## src/rtl/i2c_pkg.sv

```systemverilog
// Shared I2C clock-generator definitions: mode/phase encodings, bus rates,
// divider computation and phase output decode.
package i2c_pkg;

  localparam int unsigned RATE_STD   = 100_000;
  localparam int unsigned RATE_FAST  = 400_000;
  localparam int unsigned RATE_FASTP = 1_000_000;

  typedef enum logic [1:0] {
    MODE_STD   = 2'd0,
    MODE_FAST  = 2'd1,
    MODE_FASTP = 2'd2,
    MODE_RSVD  = 2'd3
  } mode_e;

  typedef enum logic [2:0] {
    PH_IDLE = 3'd0,
    PH_P0   = 3'd1,
    PH_P1   = 3'd2,
    PH_P2   = 3'd3,
    PH_P3   = 3'd4
  } phase_e;

  function automatic int unsigned bus_rate(mode_e m);
    case (m)
      MODE_FAST:  return RATE_FAST;
      MODE_FASTP: return RATE_FASTP;
      default:    return RATE_STD;
    endcase
  endfunction

  // Quarter-period terminal count: each phase lasts div+1 system cycles.
  function automatic int unsigned div_for(int unsigned clk_hz, mode_e m);
    return clk_hz / (4 * bus_rate(m)) - 1;
  endfunction

  function automatic phase_e next_phase(phase_e p);
    case (p)
      PH_P0:   return PH_P1;
      PH_P1:   return PH_P2;
      PH_P2:   return PH_P3;
      default: return PH_P0;
    endcase
  endfunction

  // Returns {sclk, dclk} for a phase.
  function automatic logic [1:0] phase_lvl(phase_e p);
    case (p)
      PH_P0:   return 2'b10;
      PH_P1:   return 2'b00;
      PH_P2:   return 2'b01;
      default: return 2'b11;
    endcase
  endfunction

endpackage

```

## src/rtl/i2c_sync.sv

```systemverilog
// Two-flop synchronizer for the sensed SCL level; resets to the released (1) level.
module i2c_sync (
  input  logic clk,
  input  logic rst_n,
  input  logic d,
  output logic q
);

  logic meta;

  always_ff @(posedge clk or negedge rst_n) begin
    if (!rst_n) begin
      meta <= 1'b1;
      q    <= 1'b1;
    end else begin
      meta <= d;
      q    <= meta;
    end
  end

endmodule

```

## src/rtl/i2c_clk_gen.sv

```systemverilog
// I2C SCL/data-phase generator with Standard/Fast/Fast-plus rates.
// Slave clock stretching is built only when I2C_CLK_STRETCH_EN is defined.
module i2c_clk_gen
  import i2c_pkg::*;
#(
  parameter int unsigned CLK_HZ = 100_000_000,
  parameter int unsigned CNT_W  = 16
) (
  input  logic       clk,
  input  logic       rst_n,
  input  logic       en,
  input  logic [1:0] mode,
  input  logic       scl_in,
  output logic       sclk,
  output logic       dclk,
  output logic       q_stb,
  output logic       rise_stb,
  output logic       fall_stb,
  output logic       stretch
);

  localparam logic [CNT_W-1:0] DIV_STD   = CNT_W'(div_for(CLK_HZ, MODE_STD));
  localparam logic [CNT_W-1:0] DIV_FAST  = CNT_W'(div_for(CLK_HZ, MODE_FAST));
  localparam logic [CNT_W-1:0] DIV_FASTP = CNT_W'(div_for(CLK_HZ, MODE_FASTP));

  phase_e           phase;
  mode_e            mode_q;
  logic [CNT_W-1:0] cnt;
  logic [CNT_W-1:0] div;
  logic             hold;

  always_comb begin
    div = DIV_STD;
    case (mode_q)
      MODE_FAST:  div = DIV_FAST;
      MODE_FASTP: div = DIV_FASTP;
      default:    div = DIV_STD;
    endcase
  end

`ifdef I2C_CLK_STRETCH_EN
  logic scl_s;

  i2c_sync u_sync (
    .clk   (clk),
    .rst_n (rst_n),
    .d     (scl_in),
    .q     (scl_s)
  );

  // Ignore the first two P3 counts: the synchronizer still shows our own low drive.
  assign hold = (phase == PH_P3) && (cnt >= CNT_W'(2)) && !scl_s;
`else
  logic unused_scl_in;
  assign unused_scl_in = scl_in;
  assign hold          = 1'b0;
`endif

  always_ff @(posedge clk or negedge rst_n) begin
    if (!rst_n) begin
      phase    <= PH_IDLE;
      mode_q   <= MODE_STD;
      cnt      <= '0;
      sclk     <= 1'b1;
      dclk     <= 1'b1;
      q_stb    <= 1'b0;
      rise_stb <= 1'b0;
      fall_stb <= 1'b0;
      stretch  <= 1'b0;
    end else begin
      q_stb    <= 1'b0;
      rise_stb <= 1'b0;
      fall_stb <= 1'b0;
      if (!en) begin
        phase   <= PH_IDLE;
        cnt     <= '0;
        stretch <= 1'b0;
        sclk    <= 1'b1;
        dclk    <= 1'b1;
      end else if (phase == PH_IDLE) begin
        phase   <= PH_P0;
        cnt     <= '0;
        mode_q  <= mode_e'(mode);
        stretch <= 1'b0;
        {sclk, dclk} <= phase_lvl(PH_P0);
      end else if (hold) begin
        stretch <= 1'b1;
      end else begin
        stretch <= 1'b0;
        if (cnt == div) begin
          // Tick uses the old divider; the new mode is latched only at the period boundary.
          cnt          <= '0;
          q_stb        <= 1'b1;
          phase        <= next_phase(phase);
          {sclk, dclk} <= phase_lvl(next_phase(phase));
          if (phase == PH_P0) fall_stb <= 1'b1;
          if (phase == PH_P2) rise_stb <= 1'b1;
          if (phase == PH_P3) mode_q   <= mode_e'(mode);
        end else begin
          cnt <= cnt + 1'b1;
        end
      end
    end
  end

endmodule

```

## config.mk

```make
export PLATFORM = ihp-sg13g2
export DESIGN_NAME = i2c_clk_gen
export DESIGN_NICKNAME = d
export VERILOG_FILES = /design/src/rtl/i2c_pkg.sv /design/src/rtl/i2c_sync.sv /design/src/rtl/i2c_clk_gen.sv
export SDC_FILE = /design/constraint.sdc
export NUM_CORES = 1
export LEC_CHECK = 0
export BUFFER_PORTS_ARGS = -buffer_cell sg13g2_buf_2
export CAP_MARGIN = 10
export CORE_UTILIZATION = 58
export CTS_CLUSTER_SIZE = 7
export DETAILED_ROUTE_END_ITERATION = 10
export PLACE_DENSITY = 0.8
export SLEW_MARGIN = 20
export SYNTH_ARGS = -nofsm -noshare
export SYNTH_HDL_FRONTEND = slang
export SYNTH_HIERARCHICAL = 1
export SYNTH_SLANG_ARGS = --single-unit
```

## constraint.sdc

```tcl
create_clock -name clk -period 1.3 [get_ports clk]
set_input_delay 0.325 -clock clk [delete_from_list [all_inputs] [get_ports clk]]
set_output_delay 0.325 -clock clk [all_outputs]
set_load 0.005 [all_outputs]
```

==> impl_metrics.toml, run 1 <==
[floorplan]
core.rowCount = 16
dieArea_mm2 = 0.0100
pin_count = 12
die_w_um = 100
n_tap_cell = 0
core-area_mm2 = 0.00392
initial_core_util = 0.628
die_y_um = 100

[detailed_routing]
drc_errors = 0
antenna_left = 0
drt_iter0_drc = 70
firstDrtPassIters = 3
wl_metal4_um = 56
wl_per_cell_um = 20.6
vias = 1054
wl_um = 3570
drt-vias-per-instance = 6.09
wl_metal2_um = 2020
wl_metal3_um = 1490

[clock_network]
cts_sinks = 26
numCtsBuffers = 5
h-tree-depth = 2
root_buffer = "buf_2"
clk_pin_slew_ns = 0.07
postCtsHoldBufs = 0
cts_tree = "done"
cts.path.max_buffers = 2
insertion_delay_ns = 0.20

[pwr]
finalPower_mw = 1.52
p_leak_nw = 88.4
power.density_mw_per_mm2 = 559
vdd_ir_drop_max_uv = 3830

[critical_path]
slowest_delay_ns = 0.22
path_cells = "xor2_1 > mux2_2 > or2_1 > o21ai_1 > buf_1 > mux2_1"
crit_type = "register to register"
r2r_slack_ns = 0.07
crit_fanout = 4
cp-start-kind = "register"
slowest_stage = "dfrbpq_2"
path_delay_family = "multiplexers"
cp.required_ns = 1.39
critPathCaptureType = "register"
crit_arrival_ns = 1.33
crit_buf_inv = 1

[min_path]
min_path_type = "input pin to register"

[cells_and_area]
diodes = 0
area_delta_synth_final_pct = 10.7
nNetsFinal = 179
fillCellCount = 184
layout_common_cells = "dfrbpq_1, buf_2, nor2_1"
final_layout_size_suffix_gt1_frac = 0.168
stdcell_area_mm2 = 0.00272
layout_commonest_cell = "dfrbpq_1"

[global_routing]
gr-total-overflow = 0
grt_pass1_vias = 1043
grt_usage = 0.0555
grt_pass1_wl_um = 6130
grt_start_max_net_pins = 9
antenna_found_initial = 0

[sta]
fin_hold_ws_ns = 0.309
post-route-period-util = 0.948
fmax_mhz = 811
layout_min_cycle_time_ns = 1.23
slew_headroom = 0.906
fin_worst_skew_ns = 0.00783
drv_slew = 0
final_hold_viol_count = 0
tightest_slew_ns = 0.236
drv_fanout = 0
finalSetupViolations = 0

[synthesis]
ys_warn_count = 3
syn_area_per_cell_um2 = 17.2
syn_nets = 149
ys_seq_area_frac = 0.518
synth_cells = 143
synth-seq-cells = 26
synth.distinct_cells = 29
synth_ff_type = "dfrbpq_1"
synth_area_mm2 = 0.00246

[placement]
gp_congestion = 0.456
io_buffer_count = 9
place_area_mm2 = 0.00259
dpl.hpwl_um = 2670

[flow_run]
max-cap-violations = 0

[status]
outcome = "finished clean"
==> per-stage QoR <==
step                setup TNS, ns  worst slack, ns  utilization  instances
finish                          0           0.0672        0.695        173
floorplan                       0           0.0987            -        143
detailed placement              0           0.0449        0.662        160
global placement                0           0.0852        0.662        160
CTS                             0           0.0245        0.676        167
global route             -0.00560         -0.00307        0.695        173
==> layout make-up <==
type | count | area (µm²) | share of cell area
clock buffer | 5 | 45.4 | 0.0167
clock inverter | 2 | 10.9 | 0.00400
inverter | 7 | 38.1 | 0.0140
multi-input combinational | 102 | 1100 | 0.402
sequential | 26 | 1280 | 0.469
tie | 1 | 7.26 | 0.00266
timing repair buffer | 30 | 249 | 0.0913
==> timing repair <==
item | CTS | global route
gates resized for setup | 0 | 10
setup endpoints to repair | 0 | 17
setup buffers | 0 | 6
==> power by group <==
part / switching [mW] / internal (mW) / total (mW)
logic: 0.0852 / 0.0770 / 0.162
clock network: 0.157 / 0.0820 / 0.239
registers: 0.0172 / 1.10 / 1.12
==> state kept, by name, summed over array words and instances, names as in the netlist <==
| name | count |
|---|---|
| fall_stb | 1 |
| phase | 3 |
| sclk | 1 |
| q_stb | 1 |
| rise_stb | 1 |
| cnt | 16 |
| mode_q | 2 |
| dclk | 1 |
==> cell families after synthesis <==
family,synth area share
AOI/OAI and AO/OA,0.0523
xor gates and xnor gates,0.100
buffers and inverters,0.0406
DFF,0.518
muxes,0.0369
other,0.00295
and+or+nand+nor,0.249
==> cell usage after synthesis (2+ instances only) <==
cell type	n	area, µm²
nand3_1	6	54.4
nor4_1	4	43.5
xnor2_1	5	72.6
nand2_1	8	58.1
or4_1	3	43.5
or2_1	3	27.2
nand4_1	4	43.5
a21oi_1	4	36.3
buf_2	2	18.1
nor2_1	21	152
xor2_1	12	174
nor3_1	7	63.5
o21ai_1	6	54.4
and2_1	4	36.3
mux2_1	5	90.7
buf_1	4	29.0
nor2_2	2	21.8
dfrbpq_1	26	1270
inv_1	7	38.1
==> layer usage <==
metal,share of wire,up-vias,track usage
Metal1,-,561,-
Metal2,0.57,477,0.150
Metal3,0.42,16,0.0799
Metal4,0.016,0,0.00149
Metal5,0,-,0
==> worst paths after layout <==
check / from / endpoint / cells after the start
hold reg to reg: sclk / sclk / 2
max in group asynchronous: rst_n / mode_q[0] / 2
setup reg to reg: mode_q[1] / phase[0] / 6
min in group asynchronous: rst_n / cnt[8] / 1
setup / recovery: mode_q[1] / phase[0] / 6
hold / removal: mode[1] / mode_q[1] / 2
Power figures use the tool's default switching activity.
==> inputs of run 2 (changes only) <==
--- a/config.mk
+++ b/config.mk
@@ -7,10 +7,10 @@
 export LEC_CHECK = 0
 export BUFFER_PORTS_ARGS = -buffer_cell sg13g2_buf_2
 export CAP_MARGIN = 10
-export CORE_UTILIZATION = 58
+export CORE_ASPECT_RATIO = 0.9
+export CORE_UTILIZATION = 25
 export CTS_CLUSTER_SIZE = 7
 export DETAILED_ROUTE_END_ITERATION = 10
-export PLACE_DENSITY = 0.8
 export SLEW_MARGIN = 20
 export SYNTH_ARGS = -nofsm -noshare
 export SYNTH_HDL_FRONTEND = slang
==> run 2 against run 1 <==
  * Clock power grew 33%
  * Non-clock buffer count grew 4
  * Flip-flop and latch count unchanged
  * Largest power group unchanged
  * Critical path type unchanged
  * Critical endpoint is now phase[2]
==> impl_metrics.toml, run 2 (synthesis gave the netlist of run 1 again) <==
[status]
outcome = "finished clean"

[pwr]
power.density_mw_per_mm2 = 579
clkPwrFrac = 0.198
p_leak_nw = 424
p_sw_frac = 0.168
p_switching_mw = 0.269
power.share.sequential = 0.706
finalPower_mw = 1.60
p_comb_frac = 0.095
p_int_mw = 1.33
vdd_ir_drop_max_uv = 3620

[cells_and_area]
fillCellCount = 646
diodes = 0
post-route-util = 0.293
final_layout_size_suffix_gt1_frac = 0.141
max_flop_register = "cnt"
layout_common_cells = "dfrbpq_1, nor2_1, buf_1"
layout_commonest_cell = "dfrbpq_1"
fin_cells = 177
largest_register_ff_count = 16
nNetsFinal = 183
area_delta_synth_final_pct = 12.5
top_regs = "cnt (16), phase (3), mode_q (2)"

[placement]
gp_congestion = 0.460
io_buffer_count = 9
dp_cells = 164
dpl.hpwl_um = 2790

[critical_path]
slowest_delay_ns = 0.22
crit_fanout = 6
cp-start-kind = "register"
r2r_cells = 6
critPathCaptureType = "register"
crit_arrival_ns = 1.32
path_cells = "nor4_2 > nand4_1 > or2_1 > buf_2 > or4_1 > a21oi_1"
cp.required_ns = 1.37
crit_type = "register to register"
slowest_stage = "dfrbpq_1"

[sta]
drv_fanout = 0
fin_worst_skew_ns = 0.00227
fin_hold_ws_ns = 0.308
final_hold_viol_count = 0
tightest_slew_ns = 0.212
slew_headroom = 0.915
drv_slew = 0
post-route-period-util = 0.959
finalSetupViolations = 0
layout_min_cycle_time_ns = 1.25
fmax_mhz = 802

[detailed_routing]
drc_errors = 0
firstDrtPassIters = 4
vias = 1044
wl_um = 3760
drt-vias-per-instance = 5.90
drt_iter0_drc = 63
antenna_left = 0
wl_per_cell_um = 21.2

[floorplan]
die_w_um = 140
core.rowCount = 24
die_y_um = 129
initial_core_util = 0.260
pin_count = 12
dieArea_mm2 = 0.0180
core-area_mm2 = 0.00945
n_tap_cell = 0

[clock_network]
clk_pin_slew_ns = 0.05
h-tree-depth = 2
insertion_delay_ns = 0.20
root_buffer = "buf_4"
numCtsBuffers = 5
cts_sinks = 26
postCtsHoldBufs = 0
cts_tree = "done"
cts.path.max_buffers = 2

[global_routing]
grt_start_max_net_pins = 9
grt_usage = 0.0306
grt_pass1_wl_um = 6160
gr-total-overflow = 0
grt_pass1_vias = 1091
antenna_found_initial = 0

[flow_run]
max-cap-violations = 0

[min_path]
min_path_cells = 2
min_path_type = "register to register"
## run 2: cell count changes in the layout (fill, tap and decap cells not counted)
cell / previous run / this run
nor4_2: 1 / 2
buf_4: 1 / 5
mux2_1: 4 / 5
nor4_1: 4 / 3
nor2_2: 6 / 2
nor2_1: 17 / 21
buf_2: 18 / 14
mux2_2: 1 / 0
buf_1: 16 / 20
## run 2: per-layer routing
metal   vias up  wire (µm)  track usage
Metal4        0         71     0.000540
Metal5        -          0            0
Metal3       16       1770       0.0544
Metal2      453       1920       0.0694
Metal1      575          -            -
## run 2: power by group through the flow
stage | registers, mW | logic (mW) | clock network [mW]
floorplan | 1.14 | 0.0915 | 0
global placement | 1.14 | 0.135 | 0
detailed placement | 1.14 | 0.139 | 0
CTS | 1.13 | 0.139 | 0.330
global route | 1.13 | 0.171 | 0.366
finish | 1.13 | 0.153 | 0.318
## run 2: final cells by class
class	instances	area, µm²	share of cell area
clock buffers	5	72.6	0.0262
clock inverters	2	10.9	0.00393
inverters	7	38.1	0.0138
multi-input cells	102	1090	0.394
flip-flops and latches	26	1280	0.461
tie cells	1	7.26	0.00262
repair buffers	34	272	0.0983
## run 2: what timing repair did
| item | in CTS | in global routing |
|---|---|---|
| resized for setup | 0 | 4 |
| setup endpoints to repair | 0 | 21 |
| setup buffers | 0 | 6 |
## run 2: path summary, 6_finish.rpt
check	start	endpoint	slack, ns
max	cnt[1]	phase[2]	0.05
min	sclk	sclk	0.31
max reg2reg	cnt[1]	phase[2]	0.05
min reg2reg	sclk	sclk	0.31
max in group asynchronous	rst_n	cnt[0]	0.65
min in group asynchronous	rst_n	cnt[9]	0.37
## run 2: critical path, delay by kind of cell (launching register included)
| kind | cells | cell delay, ns |
|---|---|---|
| and+or+nand+nor | 4 | 0.70 |
| DFF | 1 | 0.22 |
| buffers and inverters | 1 | 0.11 |
| AOI/OAI and AO/OA | 1 | 0.08 |
## run 2: through the flow
step	setup WS (ns)	area, µm²	setup TNS (ns)
2_1_floorplan	0.0987	2460	0
3_3_place_gp	0.0519	2620	0
3_5_place_dp	0.0334	2620	0
4_1_cts	0.0224	2710	0
5_1_grt	-0.0318	2770	-0.0848
6_report	0.0536	2770	0
==> inputs of run 3 (changes only) <==
--- a/config.mk
+++ b/config.mk
@@ -11,7 +11,8 @@
 export CORE_UTILIZATION = 25
 export CTS_CLUSTER_SIZE = 7
 export DETAILED_ROUTE_END_ITERATION = 10
-export SLEW_MARGIN = 20
+export PLACE_DENSITY = 0.48
+export SLEW_MARGIN = 0
 export SYNTH_ARGS = -nofsm -noshare
 export SYNTH_HDL_FRONTEND = slang
 export SYNTH_HIERARCHICAL = 1
==> run 3 against run 2 <==
  * Clock power barely moved
  * First-iteration DRC count is the same
  * Final cell count down 1.1%
  * Combinational power hardly changed
  * Routed wire length down 1.2%
  * Die area stayed put
  * Clock skew increased by 0.0047 ns
  * Critical endpoint is now rise_stb
  * Largest cell class unchanged
==> impl_metrics.toml, run 3 (synthesis gave the netlist of run 1 again) <==
[placement]
dpl.hpwl_um = 2830
dp_cells = 166
io_buffer_count = 9
pre_cts_ws_ns = 0.0531
gp_congestion = 0.443

[cells_and_area]
layout_commonest_cell = "dfrbpq_1"
regArea_mm2 = 0.00128
layout_common_cells = "dfrbpq_1, nor2_1, buf_2, buf_1, xor2_1"
area_delta_synth_final_pct = 13.3
fin_cells = 175
largest_register_ff_count = 16
max_flop_register = "cnt"
multi_input_comb_area_mm2 = 0.00112
nNetsFinal = 181
top_regs = "cnt (16), phase (3), mode_q (2)"
diodes = 0
final_layout_size_suffix_gt1_frac = 0.171
fillCellCount = 665

[min_path]
min_path_type = "register to register"
holdPathEnd = "sclk"
min_path_cells = 2
hp-start = "sclk"

[floorplan]
die_y_um = 129
core-area_mm2 = 0.00945
dieArea_mm2 = 0.0180
initial_core_util = 0.260
die_w_um = 140
core.rowCount = 24
pin_count = 12
n_tap_cell = 0

[critical_path]
r2r_slack_ns = 0.10
cp-start-kind = "register"
r2r_cells = 7
crit_fanout = 7
crit_arrival_ns = 1.25
cp.required_ns = 1.36
rr_startpoint = "mode_q[0]"
rr_endpoint = "rise_stb"
critPathCaptureType = "register"
crit_type = "register to register"

[sta]
layout_min_cycle_time_ns = 1.20
fin_ws_ns = 0.101
post-route-period-util = 0.922
drv_fanout = 0
fin_setup_tns_ns = 0
tightest_slew_ns = 0.226
finalSetupViolations = 0
fmax_mhz = 834
slew_headroom = 0.910
final_hold_viol_count = 0
fin_worst_skew_ns = 0.00699
drv_slew = 0

[pwr]
vdd_ir_drop_max_uv = 3110
finalPower_mw = 1.60
power.density_mw_per_mm2 = 575
p_leak_nw = 419

[global_routing]
antenna_found_initial = 0
gr-total-overflow = 0
grt_usage = 0.0311
grt_pass1_vias = 1069
grt_start_max_net_pins = 9
grt_pass1_wl_um = 6240

[detailed_routing]
wl_per_cell_um = 21.2
vias = 1004
drt_iter0_drc = 63
drc_errors = 0
firstDrtPassIters = 4
antenna_left = 0
wl_metal3_um = 1620
drt-vias-per-instance = 5.74
wl_um = 3720
wl_metal2_um = 2070
wl_metal4_um = 24

[clock_network]
cts_tree = "done"
root_buffer = "buf_4"
h-tree-depth = 2
clk_pin_slew_ns = 0.05
numCtsBuffers = 5
cts_sinks = 26
insertion_delay_ns = 0.20
cts.path.max_buffers = 2

[flow_run]
max-cap-violations = 0

[status]
outcome = "finished clean"
==> run 3: changes by cell type in the layout (fill, tap and decap cells not counted), sizes merged <==
| cell | before | now |
|---|---|---|
| buf | 39 | 37 |
==> run 3: report_power, final <==
group          switching [mW]  internal [mW]
sequential             0.0193           1.11
combinational          0.0819         0.0726
clock                   0.170          0.147
==> run 3: critical path, cell delays in order (launching register included) <==
cell	delay [ns]
dfrbpq_1	0.20
buf_1	0.10
nor3_1	0.12
a21o_1	0.11
a22oi_1	0.09
buf_2	0.13
or3_1	0.18
nor4_2	0.13
==> run 3: repair_timing <==
item                       CTS  global route
setup buffers                0             2
hold buffers                 0             0
resized for setup            0             8
setup endpoints to repair    0            18
==> run 3: layout make-up <==
type	count	share of cell area
clock buffers	5	0.0260
clock inverters	2	0.00391
inverters	7	0.0137
multi-input cells	102	0.402
flip-flops and latches	26	0.458
tie cells	1	0.00260
repair buffers	32	0.0938
==> run 3: worst max-delay path by stage <==
stage,start,endpoint,slack [ns],cells after the start
after detailed placement,cnt[1],cnt[4],0.05,6
after floorplan,mode_q[1],phase[0],0.1,7
after CTS,cnt[1],cnt[4],0.03,6
final,mode_q[0],rise_stb,0.10,7
after global placement,mode_q[1],cnt[4],0.08,6
after global routing,mode_q[0],fall_stb,-0.005,7
==> run 3: stage by stage <==
step | hold slack (ns) | cell area (µm²) | utilization
after floorplan | 0.280 | 2460 | -
after global placement | 0.298 | 2640 | 0.279
after CTS | 0.314 | 2720 | 0.288
after global routing | 0.314 | 2790 | 0.295
final | 0.311 | 2790 | 0.295
after detailed placement | 0.301 | 2640 | 0.279
==> run 3: routing by layer <==
metal   share of wire  GRT usage
Metal2           0.56     0.0807
Metal5              0          0
Metal3           0.44     0.0482
Metal4         0.0065          0
